**src/rtl/multi_cycle_control_unit.sv**
```systemverilog
// Multi-cycle FETCH/DECODE/EXEC/MEM/WB control FSM for the RV64 core, with a mem_ready watchdog and sticky traps.
// Optional performance counters are compiled in with the CU_PERF_CNT_EN macro; without it the counter ports read 0.
module multi_cycle_control_unit #(
   parameter int unsigned MEM_TIMEOUT = 15,
   parameter int unsigned CNT_W       = 32
) (
   input  logic             clk_i,
   input  logic             rst_n_i,
   input  logic [6:0]       opcode_i,
   input  logic             mem_ready_i,
   output logic             pc_write_o,
   output logic             ir_write_o,
   output logic             iord_o,
   output logic             branch_o,
   output logic             mem_read_o,
   output logic             mem_write_o,
   output logic             mem_to_reg_o,
   output logic [1:0]       alu_op_o,
   output logic             alu_src_o,
   output logic             reg_write_o,
   output logic             illegal_instr_o,
   output logic             bus_error_o,
   output logic [2:0]       state_o,
   output logic [CNT_W-1:0] retired_count_o,
   output logic [CNT_W-1:0] cycle_count_o
);

   // state  | meaning
   // FETCH  | read instruction at PC, load IR and bump PC on mem_ready
   // DECODE | latch opcode, reject undefined opcodes
   // EXEC   | ALU operation; branches resolve and retire here
   // MEM    | data access at ALU address; stores retire here
   // WB     | register file write; loads, R-type and I-type retire here
   // TRAP   | sticky error state, left only through reset

   localparam int unsigned WAIT_W  = (MEM_TIMEOUT > 0) ? $clog2(MEM_TIMEOUT + 1) : 1;
   localparam bit          WDOG_EN = (MEM_TIMEOUT != 0);
   localparam logic [WAIT_W-1:0] WAIT_LIMIT = WAIT_W'(MEM_TIMEOUT);

   localparam logic [6:0] OP_LOAD   = 7'b0000011;
   localparam logic [6:0] OP_STORE  = 7'b0100011;
   localparam logic [6:0] OP_BRANCH = 7'b1100011;
   localparam logic [6:0] OP_RTYPE  = 7'b0110011;
   localparam logic [6:0] OP_ITYPE  = 7'b0010011;

   typedef enum logic [2:0] {
      ST_FETCH  = 3'd0,
      ST_DECODE = 3'd1,
      ST_EXEC   = 3'd2,
      ST_MEM    = 3'd3,
      ST_WB     = 3'd4,
      ST_TRAP   = 3'd7
   } state_e;

   state_e            state_q, state_d;
   logic [6:0]        opcode_q, opcode_d;
   logic [WAIT_W-1:0] wait_q, wait_d;
   logic              illegal_q, illegal_d;
   logic              bus_err_q, bus_err_d;
   logic              waiting;

   logic              pc_write_c, ir_write_c, iord_c, branch_c;
   logic              mem_read_c, mem_write_c, mem_to_reg_c;
   logic [1:0]        alu_op_c;
   logic              alu_src_c, reg_write_c;

   function automatic logic is_legal(input logic [6:0] op);
      case (op)
         OP_LOAD, OP_STORE, OP_BRANCH, OP_RTYPE, OP_ITYPE: is_legal = 1'b1;
         default:                                          is_legal = 1'b0;
      endcase
   endfunction

   always_ff @(posedge clk_i) begin
      if (!rst_n_i) begin
         state_q   <= ST_FETCH;
         opcode_q  <= '0;
         wait_q    <= '0;
         illegal_q <= 1'b0;
         bus_err_q <= 1'b0;
      end else begin
         state_q   <= state_d;
         opcode_q  <= opcode_d;
         wait_q    <= wait_d;
         illegal_q <= illegal_d;
         bus_err_q <= bus_err_d;
      end
   end

   always_comb begin
      state_d   = state_q;
      opcode_d  = opcode_q;
      illegal_d = illegal_q;
      bus_err_d = bus_err_q;
      wait_d    = '0;
      waiting   = 1'b0;
      case (state_q)
         ST_FETCH: begin
            if (mem_ready_i) state_d = ST_DECODE;
            else             waiting = 1'b1;
         end
         ST_DECODE: begin
            opcode_d = opcode_i;
            if (is_legal(opcode_i)) begin
               state_d = ST_EXEC;
            end else begin
               state_d   = ST_TRAP;
               illegal_d = 1'b1;
            end
         end
         ST_EXEC: begin
            case (opcode_q)
               OP_LOAD, OP_STORE:  state_d = ST_MEM;
               OP_BRANCH:          state_d = ST_FETCH;
               OP_RTYPE, OP_ITYPE: state_d = ST_WB;
               default: begin
                  state_d   = ST_TRAP;
                  illegal_d = 1'b1;
               end
            endcase
         end
         ST_MEM: begin
            if (mem_ready_i) state_d = (opcode_q == OP_LOAD) ? ST_WB : ST_FETCH;
            else             waiting = 1'b1;
         end
         ST_WB:   state_d = ST_FETCH;
         ST_TRAP: state_d = ST_TRAP;
         default: state_d = ST_TRAP;
      endcase
      // mem_ready on the limit cycle never reaches here, so it always wins over the timeout
      if (waiting) begin
         if (WDOG_EN && (wait_q == WAIT_LIMIT)) begin
            state_d   = ST_TRAP;
            bus_err_d = 1'b1;
         end else begin
            wait_d = wait_q + 1'b1;
         end
      end
   end

   always_comb begin
      pc_write_c   = 1'b0;
      ir_write_c   = 1'b0;
      iord_c       = 1'b0;
      branch_c     = 1'b0;
      mem_read_c   = 1'b0;
      mem_write_c  = 1'b0;
      mem_to_reg_c = 1'b0;
      alu_op_c     = 2'b00;
      alu_src_c    = 1'b0;
      reg_write_c  = 1'b0;
      case (state_q)
         ST_FETCH: begin
            mem_read_c = 1'b1;
            pc_write_c = mem_ready_i;
            ir_write_c = mem_ready_i;
         end
         ST_EXEC: begin
            case (opcode_q)
               OP_LOAD, OP_STORE: alu_src_c = 1'b1;
               OP_BRANCH: begin
                  alu_op_c = 2'b01;
                  branch_c = 1'b1;
               end
               OP_RTYPE: alu_op_c = 2'b10;
               OP_ITYPE: begin
                  alu_op_c  = 2'b11;
                  alu_src_c = 1'b1;
               end
               default: alu_op_c = 2'b00;
            endcase
         end
         ST_MEM: begin
            iord_c      = 1'b1;
            alu_src_c   = 1'b1;
            mem_read_c  = (opcode_q == OP_LOAD);
            mem_write_c = (opcode_q == OP_STORE);
         end
         ST_WB: begin
            reg_write_c  = 1'b1;
            mem_to_reg_c = (opcode_q == OP_LOAD);
         end
         default: reg_write_c = 1'b0;
      endcase
   end

   // Reset is synchronous, so outputs are gated directly to stay quiet while rst_n_i is low
   assign pc_write_o      = rst_n_i & pc_write_c;
   assign ir_write_o      = rst_n_i & ir_write_c;
   assign iord_o          = rst_n_i & iord_c;
   assign branch_o        = rst_n_i & branch_c;
   assign mem_read_o      = rst_n_i & mem_read_c;
   assign mem_write_o     = rst_n_i & mem_write_c;
   assign mem_to_reg_o    = rst_n_i & mem_to_reg_c;
   assign alu_op_o        = rst_n_i ? alu_op_c : 2'b00;
   assign alu_src_o       = rst_n_i & alu_src_c;
   assign reg_write_o     = rst_n_i & reg_write_c;
   assign illegal_instr_o = rst_n_i & illegal_q;
   assign bus_error_o     = rst_n_i & bus_err_q;
   assign state_o         = state_q;

`ifdef CU_PERF_CNT_EN
   logic [CNT_W-1:0] retired_q, cycle_q;
   logic             retire;

   assign retire = (state_d == ST_FETCH) &&
                   ((state_q == ST_EXEC) || (state_q == ST_MEM) || (state_q == ST_WB));

   always_ff @(posedge clk_i) begin
      if (!rst_n_i) begin
         retired_q <= '0;
         cycle_q   <= '0;
      end else begin
         cycle_q <= cycle_q + 1'b1;
         if (retire) retired_q <= retired_q + 1'b1;
      end
   end

   assign retired_count_o = retired_q;
   assign cycle_count_o   = cycle_q;
`else
   assign retired_count_o = '0;
   assign cycle_count_o   = '0;
`endif

endmodule

```
**config.mk**
```make
export PLATFORM = asap7
export DESIGN_NAME = multi_cycle_control_unit
export DESIGN_NICKNAME = d
export VERILOG_FILES = /design/src/rtl/multi_cycle_control_unit.sv
export SDC_FILE = /design/constraint.sdc
export NUM_CORES = 1
export LEC_CHECK = 0
export BUFFER_PORTS_ARGS = -buffer_cell BUFx2_ASAP7_75t_R
export CAP_MARGIN = 20
export CORE_ASPECT_RATIO = 1.4
export CORE_MARGIN = 1.2
export CORE_UTILIZATION = 45
export CORNER = TC
export CTS_CLUSTER_SIZE = 40
export DETAILED_ROUTE_END_ITERATION = 8
export PLACE_DENSITY = 0.82
export SYNTH_ARGS = -nofsm -noshare
export SYNTH_HDL_FRONTEND = slang
export SYNTH_SLANG_ARGS = --single-unit
```
**constraint.sdc**
```tcl
# times in ps, capacitances in fF
create_clock -name clk_i -period 320 [get_ports clk_i]
set_input_delay 32 -clock clk_i [delete_from_list [all_inputs] [get_ports clk_i]]
set_output_delay 32 -clock clk_i [all_outputs]
set_load 5 [all_outputs]
```
==> results.ini, run 1 <==
[floorplan]
rows=27
die_area_um2=77.5
initial_core_util=0.470
die_w_um=7.79
die_h_um=9.95
fp.coreArea_um2=39.0
ioPinCount=90

[route]
wl_m2_um=90
routed_via_density=5.04
drtPass1Iterations=3
wl_m4_um=70
wl_per_cell_um=1.38
vias=1280
totalWireLength_um=350
routed-wl-m3_um=160
final_antenna_net_count=0
route.detailed.drc=0
drt_iter0_drc=44

[final_layout]
fillers=244
area_growth_pct=7.33
final_util=0.504
nNetsFinal=211
fin_cells=254
layout_commonest_cell=TIELOx1
seqCellArea_um2=4.68
mostFrequentLayoutCells=64 x TIELOx1, 28 x BUFx2, 15 x DFFHQNx1, 11 x INVx1
antenna_cells=0
drive_gt1_frac=0.325
multiInputGateArea_um2=7.68

[cts]
numClockSinks=16
cts_setup_buffers=0
cts_buffers=3
cts_resized=0
htree_levels=1
clock_latency_ps=44
cts_hold_buf=0
clock_path_buffers=2
cts.clk_slew.worst_paths_ps=28
cts_tree=done
cts_root_buffer=BUFx2

[pwr]
intPower_uw=186
power.switching_uw=154
power.leakage_nw=14.6
ir_worst_vdd_uv=6950
powerDensity_nw_per_um2=17300
p_comb_frac=0.551
p_clk_frac=0.101
switching_share=0.452
seqPwrFrac=0.348

[worst_setup_path]
cp-start-kind=flop
cp_max_fo=5
worst-r2r-cell-count=5
arrival_ps=275
cp-end-kind=output pin
cp_cell_sequence=INVx1 > AND4x2 > AND3x2 > AND4x1 > OA21x2 > BUFx2
cp.required_ps=288
worst_path_dominant_cell_family=simple AND/OR/NAND/NOR gates
critical_path_buf_inv_count=2
path_depth=6
crit_path_max_incr_delay_ps=53
crit_type=flop to output pin
cp_slowest_cell=DFFHQNx1

[timing]
min_period_ps=307
fin_skew_ps=3.63
tightest_slew_ps=69.7
slew_viol_final=0
grt_setup_unrepaired=false
period_share=0.961
slew-limit-headroom=0.782
setup_tns_ps=0
setup_viol=0
hold_viol=0
timing.fmax_mhz=3250

[synthesis]
synth_cell_type_count=26
synth_area_leader_cell=BUFx2
synth_area_um2=18.3
synth-seq-cells=16
synth_top_area_frac=0.267
yosys.area_share.adder=0
synth_compound_area_frac=0.160
yosys-top-cells-area=BUFx2 27%, DFFHQNx1 25%, AND3x1 5.3%
synth_warnings=1
synth-xor-area-share=0.0271
ys_seq_area_frac=0.255
avgSynthCellArea_um2=0.103
synthSimpleGateAreaFrac=0.232
syn_inst=177
synth_comb_area_leader=buffers and inverters

[grt]
gr-total-overflow=0
grt_pass1_vias=1342
grt_max_degree=16
grtUsageTotal=0.0543
grt_pass1_wl_um=539

[placed_design]
post-place-cells=250
post-dp-hpwl_um=306
gp_congestion=0.472
port_buffers=25

[job]
max_cap_violations=0

[outcome]
outcome=finished, final reports clean

[hold_path]
holdPathStages=2
hold_class=input pin to flop

==> flip-flops by register name (all words and copies together) (netlist names) <==
register	flops
state_o	3
wait_q	4
opcode_q	7
illegal_q	1
bus_err_q	1
==> metal layers <==
| layer | share of wire | GRT usage |
|---|---|---|
| M2 | 0.26 | 0.0856 |
| M3 | 0.46 | 0.108 |
| M4 | 0.20 | 0.0464 |
| M5 | 0.080 | 0.0278 |
| M6 | 0 | 0 |
| M7 | 0 | 0 |
==> Yosys cell counts (all sizes together) <==
| cell | n |
|---|---|
| BUF | 70 |
| DFFHQN | 16 |
| INV | 14 |
| AND3 | 11 |
| AND2 | 10 |
| OR3 | 10 |
| OA211 | 8 |
| OA21 | 6 |
| AND4 | 5 |
| AO21 | 5 |
| NOR2 | 5 |
| NAND2 | 4 |
| OAI21 | 4 |
| XOR2 | 3 |
| AND5 | 1 |
| AO221 | 1 |
| AOI21 | 1 |
| OA31 | 1 |
| OR2 | 1 |
| TIELO | 1 |
==> final cells by class <==
type	count	share of cell area
multi-input combinational	76	0.391
sequential	16	0.238
tie	64	0.143
timing repair buffer	26	0.0973
tap	54	0.0802
inverter	14	0.0334
clock buffer	4	0.0171
==> cell families after synthesis <==
group,count (synthesis)
XOR/XNOR,3
AND/OR/NAND/NOR,47
other,1
buffers and inverters,84
AO/OA/AOI/OAI,26
flip-flops,16
==> final timing paths <==
path	start	endpoint	slack, ps
max	opcode_q[1]	mem_read_o	13
min	opcode_i[3]	opcode_q[3]	18
max reg2reg	state_o[1]	state_o[2]	71
min reg2reg	bus_err_q	bus_err_q	57
==> power groups by stage <==
stage	clock network, mW	logic, mW	registers [mW]
global placement	0	0.187	0.120
detailed placement	0	0.187	0.121
CTS	0.0349	0.188	0.118
global route	0.0367	0.196	0.120
floorplan	0	0.195	0.110
finish	0.0343	0.187	0.118
==> through the flow <==
step	hold slack, ps	setup WS, ps	instance area (µm²)	power [mW]
after floorplan	49.7	76.6	21.1	0.305
after global placement	57.4	61.7	19.3	0.307
after detailed placement	58.2	61.4	19.3	0.308
after CTS	17.0	7.15	19.6	0.340
after global routing	14.8	0.815	19.6	0.353
final	18.1	12.5	19.6	0.340
No activity file was read; power rests on OpenSTA's default activity.
==> inputs of run 2 (changes only) <==
- GPL_TIMING_DRIVEN: default -> 0
==> results.ini, run 2 (same netlist as run 1, synthesis figures left out) <==
[outcome]
outcome=finished, final reports clean

[final_layout]
mostFrequentLayoutCells=95 x BUFx2, 64 x TIELOx1, 16 x DFFHQNx1, 11 x INVx1, 11 x AND3x1
area_growth_pct=34.8
fillers=236
regMostFlops=opcode_q
nNetsFinal=280
antenna_cells=0
drive_gt1_frac=0.489
largest_reg_flops=7
layout_commonest_cell=BUFx2
fin_cells=322
finish.instance_area_um2=24.7

[route]
totalWireLength_um=367
wl_per_cell_um=1.14
route.detailed.drc=0
vias=1459
drtPass1Iterations=2
drt_iter0_drc=17
final_antenna_net_count=0
routed_via_density=4.53

[placed_design]
post-dp-hpwl_um=338
post-place-cells=319
placedInstanceArea_um2=24.5
gp_congestion=0.490
port_buffers=25

[worst_setup_path]
cp_slowest_cell=DFFHQNx1
cp.required_ps=288
crit_type=flop to output pin
reg2reg_to=state_o[2]
worst-r2r-cell-count=6
critical_path.startpoint=opcode_q[0]
ff2ff_setup_slack_ps=81
arrival_ps=277
cp-end-kind=output pin
crit-reg2reg-launch=state_o[1]
cp-start-kind=flop
cp_cell_sequence=INVx1 > AND4x2 > AND3x1 > AND4x1 > OA21x2 > BUFx2
cp_max_fo=5
crit_path_max_incr_delay_ps=53

[pwr]
ir_worst_vdd_uv=7900
power.total_uw=358
power.leakage_nw=23.8
powerDensity_nw_per_um2=14500

[cts]
cts_resized=0
numClockSinks=16
cts_hold_buf=0
cts_buffers=3
cts_setup_buffers=0
cts_root_buffer=BUFx2
cts_tree=done
clock_latency_ps=42
cts.clk_slew.worst_paths_ps=26
clock_path_buffers=2
htree_levels=1

[timing]
setup_viol=0
min_period_ps=309
fin_skew_ps=2.86
slew_viol_final=0
timing.fmax_mhz=3240
grt_setup_unrepaired=false
hold_viol=0
tightest_slew_ps=52.1
hold_ws_ps=19.6
period_share=0.964
slew-limit-headroom=0.837
setup_tns_ps=0

[hold_path]
hold_start=opcode_i[2]
holdPathEnd=opcode_q[2]
holdPathStages=2
hold_class=input pin to flop

[floorplan]
ioPinCount=90
die_h_um=9.95
die_area_um2=77.5
rows=27
initial_core_util=0.470
fp.coreArea_um2=39.0
die_w_um=7.79

[grt]
grt_pass1_vias=1401
grt_max_degree=11
grtUsageTotal=0.0579
grt_pass1_wl_um=585
gr-total-overflow=0

[job]
max_cap_violations=0

run 2: cell types whose count changed in the layout (fill, tap and decap cells not counted), sizes merged:
cell,before,now
BUF,30,98
run 2: routing by layer:
metal  global-route usage  wire [µm]  vias up
M7                      0          0        -
M3                  0.113        165      109
M6                      0          0        0
M4                 0.0491         66       46
M2                 0.0951        106      671
M1                      -          -      633
M5                 0.0284         29        0
run 2: where the power goes:
| part | switching, mW | total [mW] | internal, mW |
|---|---|---|---|
| clock | 0.0169 | 0.0266 | 0.00976 |
| sequential | 0.0133 | 0.108 | 0.0951 |
| combinational | 0.127 | 0.223 | 0.0962 |
run 2: through the flow:
stage,setup slack [ps],utilization
3_3_place_gp,62.9,0.627
3_5_place_dp,60.8,0.627
2_1_floorplan,76.6,-
5_1_grt,0.393,0.633
6_report,11.4,0.633
4_1_cts,9.53,0.633
run 2: layout make-up:
| cell class | instances | area [µm²] | area share |
|---|---|---|---|
| Buffer | 70 | 5.26 | 0.213 |
| Clock buffer | 3 | 0.219 | 0.00887 |
| Inverter | 14 | 0.656 | 0.0266 |
| Multi-Input combinational cell | 76 | 7.67 | 0.311 |
| Sequential cell | 16 | 4.67 | 0.189 |
| Tap cell | 54 | 1.57 | 0.0638 |
| Tie cell | 64 | 2.80 | 0.113 |
| Timing Repair Buffer | 25 | 1.82 | 0.0739 |
run 2: worst max-delay path by stage:
| stage | to | slack, ps | cells after the start |
|---|---|---|---|
| 2_1_floorplan | mem_write_o | 77 | 5 |
| 3_3_place_gp | mem_read_o | 63 | 6 |
| 3_5_place_dp | mem_read_o | 61 | 6 |
| 4_1_cts | mem_read_o | 10 | 6 |
| 5_1_grt | mem_read_o | 0.4 | 6 |
| 6_report | mem_read_o | 11 | 6 |
run 2: critical path: cells and delay by family (launching register included):
family,cells,cell delay [ps]
DFF,1,53
and+or+nand+nor,3,117
AOI/OAI and AO/OA,1,21
buffers and inverters,2,41
==> inputs of run 3 (changes only) <==
- CELL_PAD_IN_SITES_DETAIL_PLACEMENT: default -> 1
- CELL_PAD_IN_SITES_GLOBAL_PLACEMENT: default -> 1
- CORE_UTILIZATION: 45 -> 31
- PLACE_DENSITY: 0.82 -> default
- PLACE_DENSITY_LB_ADDON: default -> 0.1
- SLEW_MARGIN: default -> 20
==> results.ini, run 3 (same netlist as run 1, synthesis figures left out) <==
[timing]
setup_viol=0
hold_ws_ps=16.9
setup_tns_ps=0
timing.fmax_mhz=3250
period_share=0.962
hold_viol=0
min_period_ps=308
grt_setup_unrepaired=false
slew-limit-headroom=0.835
slew_viol_final=0
fin_skew_ps=4.75
tightest_slew_ps=52.9

[final_layout]
finish.instance_area_um2=25.2
nNetsFinal=280
area_growth_pct=37.4
regMostFlops=opcode_q
seqCellArea_um2=4.67
multiInputGateArea_um2=7.68
fillers=471
fin_cells=335
drive_gt1_frac=0.494
antenna_cells=0
layout_commonest_cell=BUFx2
mostFrequentLayoutCells=95 x BUFx2, 64 x TIELOx1, 16 x DFFHQNx1, 11 x INVx1
largest_reg_flops=7

[placed_design]
post-place-cells=331
gp_congestion=0.479
port_buffers=25
placedInstanceArea_um2=24.8
post-dp-hpwl_um=381

[worst_setup_path]
crit-reg2reg-launch=state_o[1]
crit_type=flop to output pin
cp-end-kind=output pin
cp_max_fo=5
arrival_ps=276
ff2ff_setup_slack_ps=79
critical_path.startpoint=opcode_q[1]
worst-r2r-cell-count=6
crit_path_max_incr_delay_ps=52
critical_path_buf_inv_count=2
cp_cell_sequence=INVx1 > AND4x2 > AND3x2 > AND4x1 > OA21x2 > BUFx2
reg2reg_to=state_o[2]
cp-start-kind=flop
cp.required_ps=288
worst_path_dominant_cell_family=simple AND/OR/NAND/NOR gates
cp_slowest_cell=DFFHQNx1

[route]
routed-wl-m3_um=201
wl_per_cell_um=1.27
route.detailed.drc=0
wl_m2_um=126
final_antenna_net_count=0
vias=1481
drt_iter0_drc=25
routed_via_density=4.42
drtPass1Iterations=3
totalWireLength_um=426
wl_m4_um=63

[cts]
clock_latency_ps=46
htree_levels=1
cts_resized=0
cts_root_buffer=BUFx2
cts.clk_slew.worst_paths_ps=28
numClockSinks=16
cts_setup_buffers=0
clock_path_buffers=2
cts_buffers=3
cts_hold_buf=0
cts_tree=done

[grt]
gr-total-overflow=0
grt_pass1_vias=1511
grt_pass1_wl_um=658
grt_max_degree=11
grtUsageTotal=0.0507

[hold_path]
hold_class=input pin to flop
hold_start=opcode_i[2]
holdPathStages=2
holdPathEnd=opcode_q[2]

[floorplan]
fp.coreArea_um2=57.3
rows=33
ioPinCount=90
initial_core_util=0.320
die_h_um=11.5
die_area_um2=102
die_w_um=8.89

[job]
max_cap_violations=0

[outcome]
outcome=finished, final reports clean

[pwr]
ir_worst_vdd_uv=2260
power.leakage_nw=24.0
power.total_uw=369
powerDensity_nw_per_um2=14700

==> run 3: cell count changes in the layout (fill, tap and decap cells not counted) <==
| cell | before | now |
|---|---|---|
| AND3x1 | 11 | 10 |
| AND3x2 | 0 | 1 |
| BUFx4f | 0 | 1 |
==> run 3: per-layer routing <==
layer / track usage / part of all wire
M6: 0 / 0
M3: 0.105 / 0.47
M2: 0.0817 / 0.30
M4: 0.0363 / 0.15
M7: 0 / 0
M5: 0.0262 / 0.077
==> run 3: worst max-delay path by stage <==
stage	endpoint	slack (ps)	cells after the start
3_5_place_dp	mem_read_o	61	6
5_1_grt	mem_read_o	1	6
4_1_cts	mem_read_o	5	6
6_report	mem_read_o	12	6
2_1_floorplan	mem_write_o	77	5
3_3_place_gp	mem_read_o	61	6
==> run 3: area by class of cell <==
type | instances | share of cell area
plain buffers | 70 | 0.209
repair buffers | 25 | 0.0725
clock buffers | 4 | 0.0133
inverters | 14 | 0.0261
multi-input cells | 76 | 0.306
tie cells | 64 | 0.111
flip-flops and latches | 16 | 0.186
well taps | 66 | 0.0765
==> run 3: stage by stage <==
stage / util / setup slack [ps]
2_1_floorplan: - / 76.6
3_5_place_dp: 0.433 / 60.7
5_1_grt: 0.439 / 1.09
3_3_place_gp: 0.433 / 60.6
6_report: 0.439 / 12.2
4_1_cts: 0.439 / 5.05
==> run 3: worst reg2reg max path, stage by stage (launching register included) <==
cell and delay (ps):
DFFHQNx1 58, BUFx6f 26, XOR2x1 26, OR3x1 35
OR3x2 44, OAI21x1 14, OA31x2 31
==> run 3: power breakdown <==
group | total, mW | switching (mW) | internal [mW] | leakage [nW]
combinational | 0.225 | 0.129 | 0.0963 | 20.0
sequential | 0.108 | 0.0133 | 0.0950 | 3.58
clock | 0.0357 | 0.0203 | 0.0154 | 0.341
